<file path="src/rtl/hazard_stall_ctrl.sv">
// Hazard controller for the 5-stage MIPS pipeline: forwarding selects, load-use/branch stalls,
// control flushes and a multi-cycle mult/div freeze. Optional stall counters behind `STALL_CNT_EN.
module hazard_stall_ctrl #(
  parameter int REG_ADDR_W = 5,
  parameter int MD_CYCLES  = 4,
  parameter int MD_CNT_W   = 3
) (
  input  logic                  clk,
  input  logic                  reset,
  input  logic [REG_ADDR_W-1:0] rs_d,
  input  logic [REG_ADDR_W-1:0] rt_d,
  input  logic [REG_ADDR_W-1:0] rs_e,
  input  logic [REG_ADDR_W-1:0] rt_e,
  input  logic [REG_ADDR_W-1:0] write_reg_e,
  input  logic [REG_ADDR_W-1:0] write_reg_m,
  input  logic [REG_ADDR_W-1:0] write_reg_w,
  input  logic                  reg_write_e,
  input  logic                  reg_write_m,
  input  logic                  reg_write_w,
  input  logic                  mem_to_reg_e,
  input  logic                  mem_to_reg_m,
  input  logic                  branch_d,
  input  logic                  jump_d,
  input  logic                  pc_src_d,
  input  logic                  md_start_e,
  output logic                  stall_f,
  output logic                  stall_d,
  output logic                  stall_e,
  output logic                  flush_d,
  output logic                  flush_e,
  output logic                  forward_a_d,
  output logic                  forward_b_d,
  output logic [1:0]            forward_a_e,
  output logic [1:0]            forward_b_e,
  output logic                  md_busy,
  output logic                  md_done
`ifdef STALL_CNT_EN
  ,
  output logic [31:0]           data_stall_cnt,
  output logic [31:0]           md_stall_cnt
`endif
);

  typedef enum logic {IDLE, BUSY} md_state_e;

  localparam logic [MD_CNT_W-1:0] MD_LOAD = MD_CNT_W'(MD_CYCLES - 1);
  localparam logic [MD_CNT_W-1:0] CNT_ONE = MD_CNT_W'(1);

  md_state_e           state_q;
  logic [MD_CNT_W-1:0] cnt_q;
  logic                md_busy_q;
  logic                md_done_q;

  logic lw_stall;
  logic br_stall;
  logic md_stall;
  logic data_stall;

  // $0 is hard-wired to zero, so a write to it is never a real producer.
  function automatic logic reg_hit(input logic [REG_ADDR_W-1:0] src,
                                   input logic [REG_ADDR_W-1:0] dst,
                                   input logic                  wr_en);
    return wr_en && (src != '0) && (src == dst);
  endfunction

  function automatic logic [1:0] fwd_sel_e(input logic [REG_ADDR_W-1:0] src);
    if (reg_hit(src, write_reg_m, reg_write_m))      return 2'b10;
    else if (reg_hit(src, write_reg_w, reg_write_w)) return 2'b01;
    else                                             return 2'b00;
  endfunction

  assign lw_stall = reg_hit(rs_d, write_reg_e, mem_to_reg_e) ||
                    reg_hit(rt_d, write_reg_e, mem_to_reg_e);

  assign br_stall = branch_d &&
                    (reg_hit(rs_d, write_reg_e, reg_write_e)  ||
                     reg_hit(rt_d, write_reg_e, reg_write_e)  ||
                     reg_hit(rs_d, write_reg_m, mem_to_reg_m) ||
                     reg_hit(rt_d, write_reg_m, mem_to_reg_m));

  // The done cycle (BUSY, cnt == 0) is deliberately not a stall, so the op costs exactly MD_CYCLES.
  assign md_stall = ((state_q == IDLE) && md_start_e) ||
                    ((state_q == BUSY) && (cnt_q != '0));

  assign data_stall = !md_stall && (lw_stall || br_stall);

  // NOTE: every combinational output defaults to 0 before any branch assigns it, which both
  // avoids latch inference and forces all outputs low while reset is held.
  always_comb begin
    stall_f     = 1'b0;
    stall_d     = 1'b0;
    stall_e     = 1'b0;
    flush_d     = 1'b0;
    flush_e     = 1'b0;
    forward_a_d = 1'b0;
    forward_b_d = 1'b0;
    forward_a_e = 2'b00;
    forward_b_e = 2'b00;
    md_busy     = 1'b0;
    md_done     = 1'b0;
    if (!reset) begin
      forward_a_d = reg_hit(rs_d, write_reg_m, reg_write_m);
      forward_b_d = reg_hit(rt_d, write_reg_m, reg_write_m);
      forward_a_e = fwd_sel_e(rs_e);
      forward_b_e = fwd_sel_e(rt_e);
      md_busy     = md_busy_q;
      md_done     = md_done_q;
      if (md_stall) begin
        stall_f = 1'b1;
        stall_d = 1'b1;
        stall_e = 1'b1;
      end else if (data_stall) begin
        stall_f = 1'b1;
        stall_d = 1'b1;
        flush_e = 1'b1;
      end else if (pc_src_d || jump_d) begin
        flush_d = 1'b1;
      end
    end
  end

  // NOTE: sequential state uses non-blocking assignments so every register samples pre-edge values.
  always_ff @(posedge clk or posedge reset) begin
    if (reset) begin
      state_q   <= IDLE;
      cnt_q     <= '0;
      md_busy_q <= 1'b0;
      md_done_q <= 1'b0;
    end else begin
      case (state_q)
        IDLE: begin
          md_done_q <= 1'b0;
          if (md_start_e) begin
            state_q   <= BUSY;
            cnt_q     <= MD_LOAD;
            md_busy_q <= 1'b1;
          end
        end
        BUSY: begin
          if (cnt_q != '0) begin
            cnt_q     <= cnt_q - CNT_ONE;
            md_done_q <= (cnt_q == CNT_ONE);
          end else begin
            // A request still asserted here belongs to the op just finished; it is not a restart.
            state_q   <= IDLE;
            md_busy_q <= 1'b0;
            md_done_q <= 1'b0;
          end
        end
        default: begin
          state_q   <= IDLE;
          cnt_q     <= '0;
          md_busy_q <= 1'b0;
          md_done_q <= 1'b0;
        end
      endcase
    end
  end

`ifdef STALL_CNT_EN
  always_ff @(posedge clk or posedge reset) begin
    if (reset) begin
      data_stall_cnt <= '0;
      md_stall_cnt   <= '0;
    end else begin
      if (data_stall) data_stall_cnt <= data_stall_cnt + 32'd1;
      if (md_stall)   md_stall_cnt   <= md_stall_cnt + 32'd1;
    end
  end
`endif

endmodule

</file>
<file path="config.mk">
export PLATFORM = asap7
export DESIGN_NAME = hazard_stall_ctrl
export DESIGN_NICKNAME = d
export VERILOG_FILES = /design/src/rtl/hazard_stall_ctrl.sv
export SDC_FILE = /design/constraint.sdc
export NUM_CORES = 1
export LEC_CHECK = 0
export ABC_AREA = 1
export BUFFER_PORTS_ARGS = -buffer_cell BUFx2_ASAP7_75t_R
export CORE_MARGIN = 2
export CORE_UTILIZATION = 45
export CORNER = TC
export CTS_BUF_LIST = BUFx8_ASAP7_75t_R
export CTS_CLUSTER_SIZE = 14
export DETAILED_ROUTE_END_ITERATION = 6
export MAX_ROUTING_LAYER = M5
export PLACE_DENSITY = 0.76
export SLEW_MARGIN = 20
export SYNTH_ARGS = -nofsm -noshare
export SYNTH_HDL_FRONTEND = slang
export SYNTH_SLANG_ARGS = --single-unit
</file>
<file path="constraint.sdc">
# times in ps, capacitances in fF
create_clock -name clk -period 230 [get_ports clk]
set_input_delay 11.5 -clock clk [delete_from_list [all_inputs] [get_ports clk]]
set_output_delay 11.5 -clock clk [all_outputs]
set_load 5 [all_outputs]
</file>
* Word-level counts from Yosys, hierarchy flattened *
Index checks and enable logic that the tools add are counted.

operators by class
  eq/ne operators = 12
  reduce and logical (&&, ||, !) cells = 43
  muxes and demuxes = 32
  bitwise gates (word level) = 1
  $add $sub $neg = 1

operators with widths
  cell                   count
  $eq A5 B5 Y1           8
  $logic_and A1 B1 Y1    28
  $mux W1                22
  $reduce_bool A5 Y1     4
  $mux W2                4
  $logic_or A1 B1 Y1     7
  $mux W3                2
  $pmux W1 S2            3
  $pmux W3 S2            1
  $ne A2 B2 Y1 const B   2
  $reduce_and A2 Y1      2
  $eq A3 B1 Y1 const B   1
  $reduce_bool A3 Y1     1
  $sub A3 B1 Y3 const B  1
  $ne A2 B1 Y1 const B   1
  $logic_not A1 Y1       1
  $not A1 Y1             1

word-level totals
  logic and storage cells = 93
  bits of input ports = 46
  register bits = 6

* Longest topological paths before layout *
Gate-level depths: netlist of the first run.

  depth after elaboration = 12
  mapped depth = 9

* Worst setup path before layout of the first run *
Ideal clock, no wire load.

  kind = flip-flop to output port
  start point = register cnt_q[1]
  end point = output stall_f
  data required time = 218.5 ps
  data arrival time = 245.3 ps
  buffers on the path = 2
  cell stages (with the launch flop) = 9
  path slack = -26.8 ps
  cells stage by stage = DFFASRHQNx1 -> INVx2 -> OR3x1 -> AO21x1 -> BUFx6f -> AND2x4 -> INVx1 -> NAND2x1 -> BUFx2

on the way
  cells in the longest elaborated chain, start to end = 8

RTL lines
  what                       RTL line  RTL
  start: declaration         50        logic [MD_CNT_W-1:0] cnt_q;
  start signal: assignment   141       cnt_q <= cnt_q - CNT_ONE;
  $reduce_bool A3 Y1 (*)     83        ((state_q == BUSY) && (cnt_q != '0));
  $logic_and A1 B1 Y1 (*)    83
  $logic_or A1 B1 Y1 (*)     82        assign md_stall = ((state_q == IDLE) && md_start_e) ||
  $logic_not A1 Y1           85        assign data_stall = !md_stall && (lw_stall || br_stall);
  $logic_and A1 B1 Y1        85
  $mux W1                    --
  $mux W1 (*) (2 in series)  --
  end: declaration           26        output logic stall_f,

Mark *: on every way between the ends. The rest lies on a longest branch, timed or not.

* Worst setup path after layout of the first run *
  start point = register cnt_q[1]
  end point = output flush_d

on the way
  cells in the longest elaborated chain, start to end = 8

RTL lines
  what                     RTL line  RTL
  $reduce_bool A3 Y1 (*)   83
  $logic_and A1 B1 Y1 (*)  83
  $logic_or A1 B1 Y1 (*)   82
  $logic_not A1 Y1         85
  $logic_and A1 B1 Y1      85
  $mux W1                  112       end else if (data_stall) begin
  $mux W1 (*)              108       if (md_stall) begin
  $mux W1 (*)              101       if (!reset) begin
  end: declaration         29        output logic flush_d,

Marks and branches as above.

==> impl_metrics.tcl, run 1 <==
set metrics [dict create \
    slew_headroom_pct 87.8 \
    dominantRegCellSynth "DFFASRHQNx1" \
    netlist_instances 145 \
    core.rowCount 22 \
    slew_violations 0 \
    routed_wl_um 443 \
    period_minus_slack_ps 263 \
    crit_type "register to output pin" \
    cts_buffers 3 \
    violations "negative setup slack" \
    grt_start_max_net_pins 12 \
    cts_root_buf "BUFx8" \
    m2_length_um 166 \
    setup_viol 5 \
    yosys_register_bits 6 \
    grt_pass1_vias 1521 \
    r2r_slack_ps 19 \
    coreArea_um2 35.9 \
    irDropWorstVdd_mv 6.23 \
    post-dp-hpwl_um 406 \
    cts_hold_buf 0 \
    die_x_um 10.2 \
    critical_path_peak_fanout 4 \
    hold_class "primary input to async pin" \
    vias_per_cell 5.52 \
    async_reset_ff_share_pct 100 \
    vias 1467 \
    drt_iter0_drc 16 \
    grt_pass1_wl_um 677 \
    critPathRequiredTime_ps 219 \
    track_usage_pct 6.79 \
    die_h_um 10.2 \
    grt_overflow_total 0 \
    antennaDiodeCount 0 \
    wl_m3_um 179 \
    max_cap_viol_count 0 \
    seq_area_frac_synth_pct 13.4 \
    drive_above_1_share_pct 55.0 \
    cp-end-kind "output pin" \
    cts_tree "done" \
    layout.cells.non_filler 266 \
    yosys_warnings 1 \
    syn2layout_area_growth_pct 44.5 \
    drc 0 \
    critPathLaunchType "register" \
    yosys.area_share.adder_pct 0 \
    rsz0062_at_grt "true" \
    clock_sinks 6 \
    routedWlPerCell_um 1.67 \
    clkLatencyLatePin_ps 41 \
    h-tree-depth 1 \
    synth_xor_area_share_pct 32.4 \
    fin_skew_ps 0.670 \
    hold_violations 0 \
    io_buffer_count 58 \
    power_density_nw_per_um2 13800 \
    dp_cells 255 \
    dr_wl_m4_um 60 \
    ant_nets 0 \
    mostFrequentLayoutCells "BUFx2 (53), XNOR2x2 (21), NOR2x1 (21)" \
    die_area_um2 103 \
    p_leak_nw 19.2 \
    cp.arrival_ps 251 \
    dr.pass1.iters 2 \
    nets 270 \
    nFillCells 194 \
    initial_core_util_pct 47.4 \
    yosys.area_share.simple_pct 33.6 \
    cts_buffer_depth 2 \
    outcome "finished, violations left" \
    final_common_cell "BUFx2" \
    synth_area_um2 17.0 \
    finalCritPeriodShare_pct 114 \
    layout_setup_ws_ps -32.6 \
    worst_pin_slew_ps 39.0 \
    synth_comb_area_leader "simple AND/OR/NAND/NOR gates" \
    synth_compound_area_share_pct 12.9 \
    fmax_mhz 3810 \
    avgSynthCellArea_um2 0.117 \
    gp_congestion 0.613 \
    yosysUniqueCellTypes 30 \
    power_w 0.000340 \
    io_pins 59 \
    clk_pin_slew_ps 9 \
]
## where the power goes
part           switching (W)  total (W)  internal [W]
logic               0.000101   0.000227      0.000127
clock network      0.0000114  0.0000553     0.0000439
registers         0.00000949  0.0000570     0.0000475
total               0.000121   0.000340      0.000218
## critical path, cell delays in order, from the launching register on
cell and delay, ps:
DFFASRHQNx1 62, INVx2 12, OR3x1 33, AO21x2 31
OR3x1 34, NOR3x1 12, BUFx3 25
## cells in the mapped netlist, types with 2 or more instances
library cell,n,share of area [%]
OA21x2,2,1.2
AND4x1,4,2.4
AND2x2,3,1.5
OR3x1,4,2.1
XNOR2x2,21,20
NAND2x1,16,8.2
AO21x1,3,1.5
NOR3x1,3,2.8
AOI21x1,4,2.7
DFFASRHQNx1,6,13
AND3x1,5,2.6
XOR2x2,9,8.5
INVx1,20,5.1
XNOR2x1,4,4.1
NOR2x1,21,11
OA211x2,2,1.4
AOI22x1,2,1.7
INVx2,3,1.0
OR2x2,2,1.0
## sequential cells by signal, indices dropped and copies added, names as in the netlist
signal     flops
md_busy_q      1
cnt_q          3
state_q        1
md_done_q      1
## cell families after synthesis
logic type                Yosys count
AOI/OAI and AO/OA                  18
xor gates and xnor gates           34
buffers and inverters              25
DFF                                 6
other                               1
and+or+nand+nor                    61
## final cells by class
class / instances / area, um2 / share of cell area [%]
multi-input cells: 113 / 13.5 / 54.9
repair buffers: 71 / 5.67 / 23.0
flip-flops and latches: 6 / 2.27 / 9.24
well taps: 44 / 1.28 / 5.21
inverters: 23 / 1.08 / 4.38
clock buffers: 3 / 0.525 / 2.13
tie cells: 6 / 0.262 / 1.07
## layer usage
layer	track usage (%)	part of all wire, %	up-vias
M1	-	-	603
M2	10.5	37	732
M3	9.13	40	107
M4	3.06	14	25
M5	3.03	8.1	0
M6	-	0	0
M7	-	0	-
## stage by stage
stage                     setup slack, ps  area (um2)  util, %  hold slack (ps)  setup TNS, ps
after floorplan                     -5.13        17.4        -             2.26          -5.13
after global placement               10.3        23.1     64.2             43.8              0
after detailed placement             3.35        23.1     64.2             43.6              0
after CTS                           -29.3        24.2     67.4            0.850          -92.3
after global routing                -36.1        24.6     68.5             2.49           -138
final                               -32.6        24.6     68.5             1.17           -119
## what timing repair did
action / in CTS / in global routing
setup buffers: 4 / 4
resized for setup: 12 / 1
pin swaps: 1 / 3
endpoints found under the setup margin: 5 / 5
## path summary, 6_finish.rpt
path | startpoint | endpoint | cells past startpoint
worst max-delay path | cnt_q[1] | flush_d | 6
max in group asynchronous | reset | md_done_q | 3
min in group clk | md_start_e | cnt_q[2] | 4
worst max register to register | cnt_q[1] | cnt_q[1] | 6
worst min-delay path | reset | cnt_q[1] | 3
worst min register to register | md_busy_q | md_busy_q | 2
Note: power is estimated with default switching activity, not from simulation.
==> run 2, diff against run 1 <==
Clock period 230 ps to 300 ps, I/O delays scaled along.
==> impl_metrics.tcl, run 2 (synthesized netlist as in run 1, its figures left out) <==
set metrics [dict create \
    power_density_nw_per_um2 9250 \
    worst_pin_slew_ps 57.5 \
    grt_pass1_wl_um 682 \
    period_minus_slack_ps 289 \
    mostFrequentLayoutCells "BUFx2 (59), XNOR2x2 (21), NOR2x1 (21)" \
    irDropWorstVdd_mv 3.52 \
    die_h_um 10.2 \
    max_stage_delay_ps 66 \
    holdWs_ps 8.94 \
    gp_congestion 0.606 \
    cts_resized 0 \
    cts_buffer_depth 2 \
    slew_headroom_pct 82.0 \
    vias_per_cell 5.36 \
    cp_common_cell "OR3x1" \
    cts_root_buf "BUFx8" \
    worst_path_max_delay_cell "DFFASRHQNx1" \
    initial_core_util_pct 47.4 \
    coreArea_um2 35.9 \
    drc 0 \
    finalCritPeriodShare_pct 96.4 \
    fin_skew_ps 0.548 \
    io_pins 59 \
    clock_sinks 6 \
    routedWlPerCell_um 1.69 \
    dr.pass1.iters 3 \
    core.rowCount 22 \
    die_area_um2 103 \
    largest-register "cnt_q" \
    routed_wl_um 428 \
    cts_tree "done" \
    hold_class "primary input to async pin" \
    slew_violations 0 \
    max_cap_viol_count 0 \
    fin_tns_setup_ps 0 \
    cts_buffers 3 \
    cp.arrival_ps 274 \
    syn2layout_area_growth_pct 35.9 \
    h-tree-depth 1 \
    path_cells "INVx2 > OR3x1 > AO21x1 > OR3x1 > NOR3x1 > BUFx2" \
    track_usage_pct 6.79 \
    ant_nets 0 \
    antennaDiodeCount 0 \
    fmax_mhz 3460 \
    nets 258 \
    clkLatencyLatePin_ps 41 \
    io_buffer_count 58 \
    largest_reg_flops 3 \
    rsz0062_at_grt "false" \
    crit_type "register to output pin" \
    drt_iter0_drc 7 \
    critPathLaunchType "register" \
    grt_overflow_total 0 \
    cp-end-kind "output pin" \
    critPathRequiredTime_ps 285 \
    p_leak_nw 16.9 \
    grt_pass1_vias 1512 \
    grt_start_max_net_pins 14 \
    critical_path_peak_fanout 6 \
    vias 1362 \
    die_x_um 10.2 \
    final_common_cell "BUFx2" \
    post-dp-hpwl_um 402 \
    clk_pin_slew_ps 9 \
    outcome "finished clean" \
    drive_above_1_share_pct 51.0 \
    setup_viol 0 \
    hold_violations 0 \
]
[run 2: layout make-up]
type	instances	area [um2]
repair buffers	59	4.30
fillers	219	12.8
multi-input cells	113	13.4
flip-flops and latches	6	2.27
well taps	44	1.28
clock buffers	3	0.525
inverters	23	1.05
tie cells	6	0.262
[run 2: worst paths after layout]
kind                            start        end  slack, ps  cells after the start
max                          cnt_q[0]    flush_d         11                      6
min                             reset  md_done_q          9                      3
max reg2reg                  cnt_q[0]   cnt_q[1]         87                      5
min reg2reg                  cnt_q[2]  md_done_q         75                      1
max in group asynchronous       reset   cnt_q[2]        272                      3
min in group clk           md_start_e   cnt_q[2]         19                      4
[run 2: report_power, final]
part | internal, W | leakage (nW) | switching (W)
clock network | 0.0000336 | 0.716 | 0.00000930
registers | 0.0000364 | 1.04 | 0.00000941
logic | 0.0000617 | 15.2 | 0.0000635
[run 2: metrics by stage]
step           utilization (%)  worst slack [ps]  area [um2]  total power, W  cells
5_1_grt                   64.4              2.90        23.1        0.000222    254
6_report                  64.4              10.7        23.1        0.000214    254
4_1_cts                   64.4              10.2        23.1        0.000215    254
3_3_place_gp              62.7              62.2        22.5        0.000169    250
3_5_place_dp              62.7              54.6        22.5        0.000172    250
2_1_floorplan                -              39.7        17.2        0.000147    150
[run 2: worst max-delay path: cells and delay by family (launching register included)]
| kind | cells | cell delay (ps) |
|---|---|---|
| AO/OA/AOI/OAI | 1 | 38 |
| buffers and inverters | 2 | 45 |
| flip-flops | 1 | 66 |
| AND/OR/NAND/NOR | 3 | 84 |
[run 2: timing repair]
action | 4_1_cts | 5_1_grt
hold buffers | 1 | 0
setup buffers | 0 | 0
hold endpoints to repair | 6 | 0
[run 2: per-layer routing]
| layer | GRT usage [%] | vias up | routed length [um] |
|---|---|---|---|
| M1 | - | 578 | - |
| M2 | 9.37 | 680 | 143 |
| M3 | 9.77 | 83 | 185 |
| M4 | 3.46 | 21 | 61 |
| M5 | 3.11 | 0 | 37 |
| M6 | - | 0 | 0 |
| M7 | - | - | 0 |
==> run 3, diff against run 2 <==
Settings changed: CORE_MARGIN 2 to 1.
Clock period 300 ps to 360 ps, I/O delays scaled along.
==> impl_metrics.tcl, run 3 (synthesized netlist as in run 1, its figures left out) <==
set metrics [dict create \
    power_w 0.000178 \
    cts_root_buf "BUFx8" \
    fmax_mhz 3420 \
    reg2reg_to "cnt_q[1]" \
    power_density_nw_per_um2 7680 \
    coreArea_um2 36.2 \
    ant_nets 0 \
    vias_per_cell 5.50 \
    grt_pass1_vias 1426 \
    grt_start_max_net_pins 14 \
    drc 0 \
    routed_wl_um 363 \
    critPathLaunchType "register" \
    largest_reg_flops 3 \
    hold_class "primary input to async pin" \
    fin_skew_ps 0.659 \
    multi_input_area_um2 13.4 \
    nFillCells 216 \
    reg2reg_depth 5 \
    cp-end-kind "output pin" \
    h-tree-depth 1 \
    grt_overflow_total 0 \
    cts_buffer_depth 2 \
    critical_path_peak_fanout 6 \
    grt_pass1_wl_um 610 \
    critPathRequiredTime_ps 342 \
    irDropWorstVdd_mv 2.90 \
    crit_type "register to output pin" \
    syn2layout_area_growth_pct 35.9 \
    clock_sinks 6 \
    r2r-start "cnt_q[0]" \
    initial_core_util_pct 47.0 \
    die_h_um 8.15 \
    cts_buffers 3 \
    r2r_slack_ps 147 \
    rsz0062_at_grt "false" \
    nets 258 \
    clkLatencyLatePin_ps 41 \
    die_area_um2 66.4 \
    cp.arrival_ps 274 \
    drive_above_1_share_pct 51.0 \
    gp_congestion 0.574 \
    fin_tns_setup_ps 0 \
    worst_pin_slew_ps 56.6 \
    clk_pin_slew_ps 9 \
    mostFrequentLayoutCells "BUFx2 (59), XNOR2x2 (21), NOR2x1 (21)" \
    period_minus_slack_ps 292 \
    dr.pass1.iters 2 \
    seq_area_um2 2.27 \
    io_pins 59 \
    slew_violations 0 \
    finalCritPeriodShare_pct 81.2 \
    core.rowCount 22 \
    track_usage_pct 9.04 \
    max_cap_viol_count 0 \
    cts_tree "done" \
    largest-register "cnt_q" \
    routedWlPerCell_um 1.43 \
    hold_violations 0 \
    io_buffer_count 58 \
    post-dp-hpwl_um 335 \
    vias 1396 \
    slew_headroom_pct 82.3 \
    outcome "finished clean" \
    setup_viol 0 \
    p_leak_nw 16.9 \
    final_util_pct 63.8 \
    final_common_cell "BUFx2" \
    postCtsSetupRepairBufs 0 \
    antennaDiodeCount 0 \
    drt_iter0_drc 10 \
    die_x_um 8.15 \
]
-- run 3: cell counts in the layout (fill, tap and decap cells not counted) --
No cell type changed its count.
-- run 3: layout make-up --
cell class,count,share of cell area [%]
Tie cell,6,1.13
Tap cell,44,5.55
Clock buffer,3,2.27
Inverter,23,4.54
Timing Repair Buffer,59,18.6
Sequential cell,6,9.83
Multi-Input combinational cell,113,58.1
-- run 3: where the power goes --
part	switching (W)	total, W	internal [W]
combinational	0.0000527	0.000104	0.0000515
sequential	0.00000777	0.0000381	0.0000304
clock	0.00000741	0.0000354	0.0000280
total	0.0000679	0.000178	0.000110
-- run 3: per-layer routing --
metal | wire (um) | GRT usage (%) | vias to the layer above | share of wire, %
M1 | - | - | 577 | -
M2 | 144 | 14.9 | 719 | 40
M3 | 168 | 14.0 | 79 | 46
M4 | 29 | 1.86 | 21 | 8.0
M5 | 19 | 2.99 | 0 | 5.2
M6 | 0 | - | 0 | 0
M7 | 0 | - | - | 0
-- run 3: timing repair --
| item | in CTS | in global routing |
|---|---|---|
| endpoints found under the hold margin | 6 | 0 |
| hold buffers | 1 | 0 |
| resized for setup | 0 | 0 |
-- run 3: critical path, cell delays in order, from the launching register on --
cell and delay (ps):
DFFASRHQNx1 65, INVx2 16, OR3x1 34, AO21x1 38
OR3x1 38, NOR3x1 12, BUFx2 29
-- run 3: worst max-delay path by stage --
stage | start | endpoint | slack (ps)
finish | cnt_q[0] | flush_d | 68
global route | cnt_q[0] | flush_d | 60
CTS | cnt_q[0] | flush_d | 68
detailed placement | cnt_q[0] | flush_d | 112
global placement | cnt_q[0] | flush_d | 119
floorplan | cnt_q[1] | stall_f | 97
-- run 3: through the flow --
stage / hold WS [ps] / instances / setup WS (ps) / area (um2)
after detailed placement: 37.6 / 250 / 112 / 22.5
after CTS: 12.9 / 254 / 68.4 / 23.1
after global placement: 37.4 / 250 / 119 / 22.5
after global routing: 15.2 / 254 / 60.1 / 23.1
after floorplan: 8.76 / 150 / 96.7 / 17.2
final: 12.4 / 254 / 67.6 / 23.1
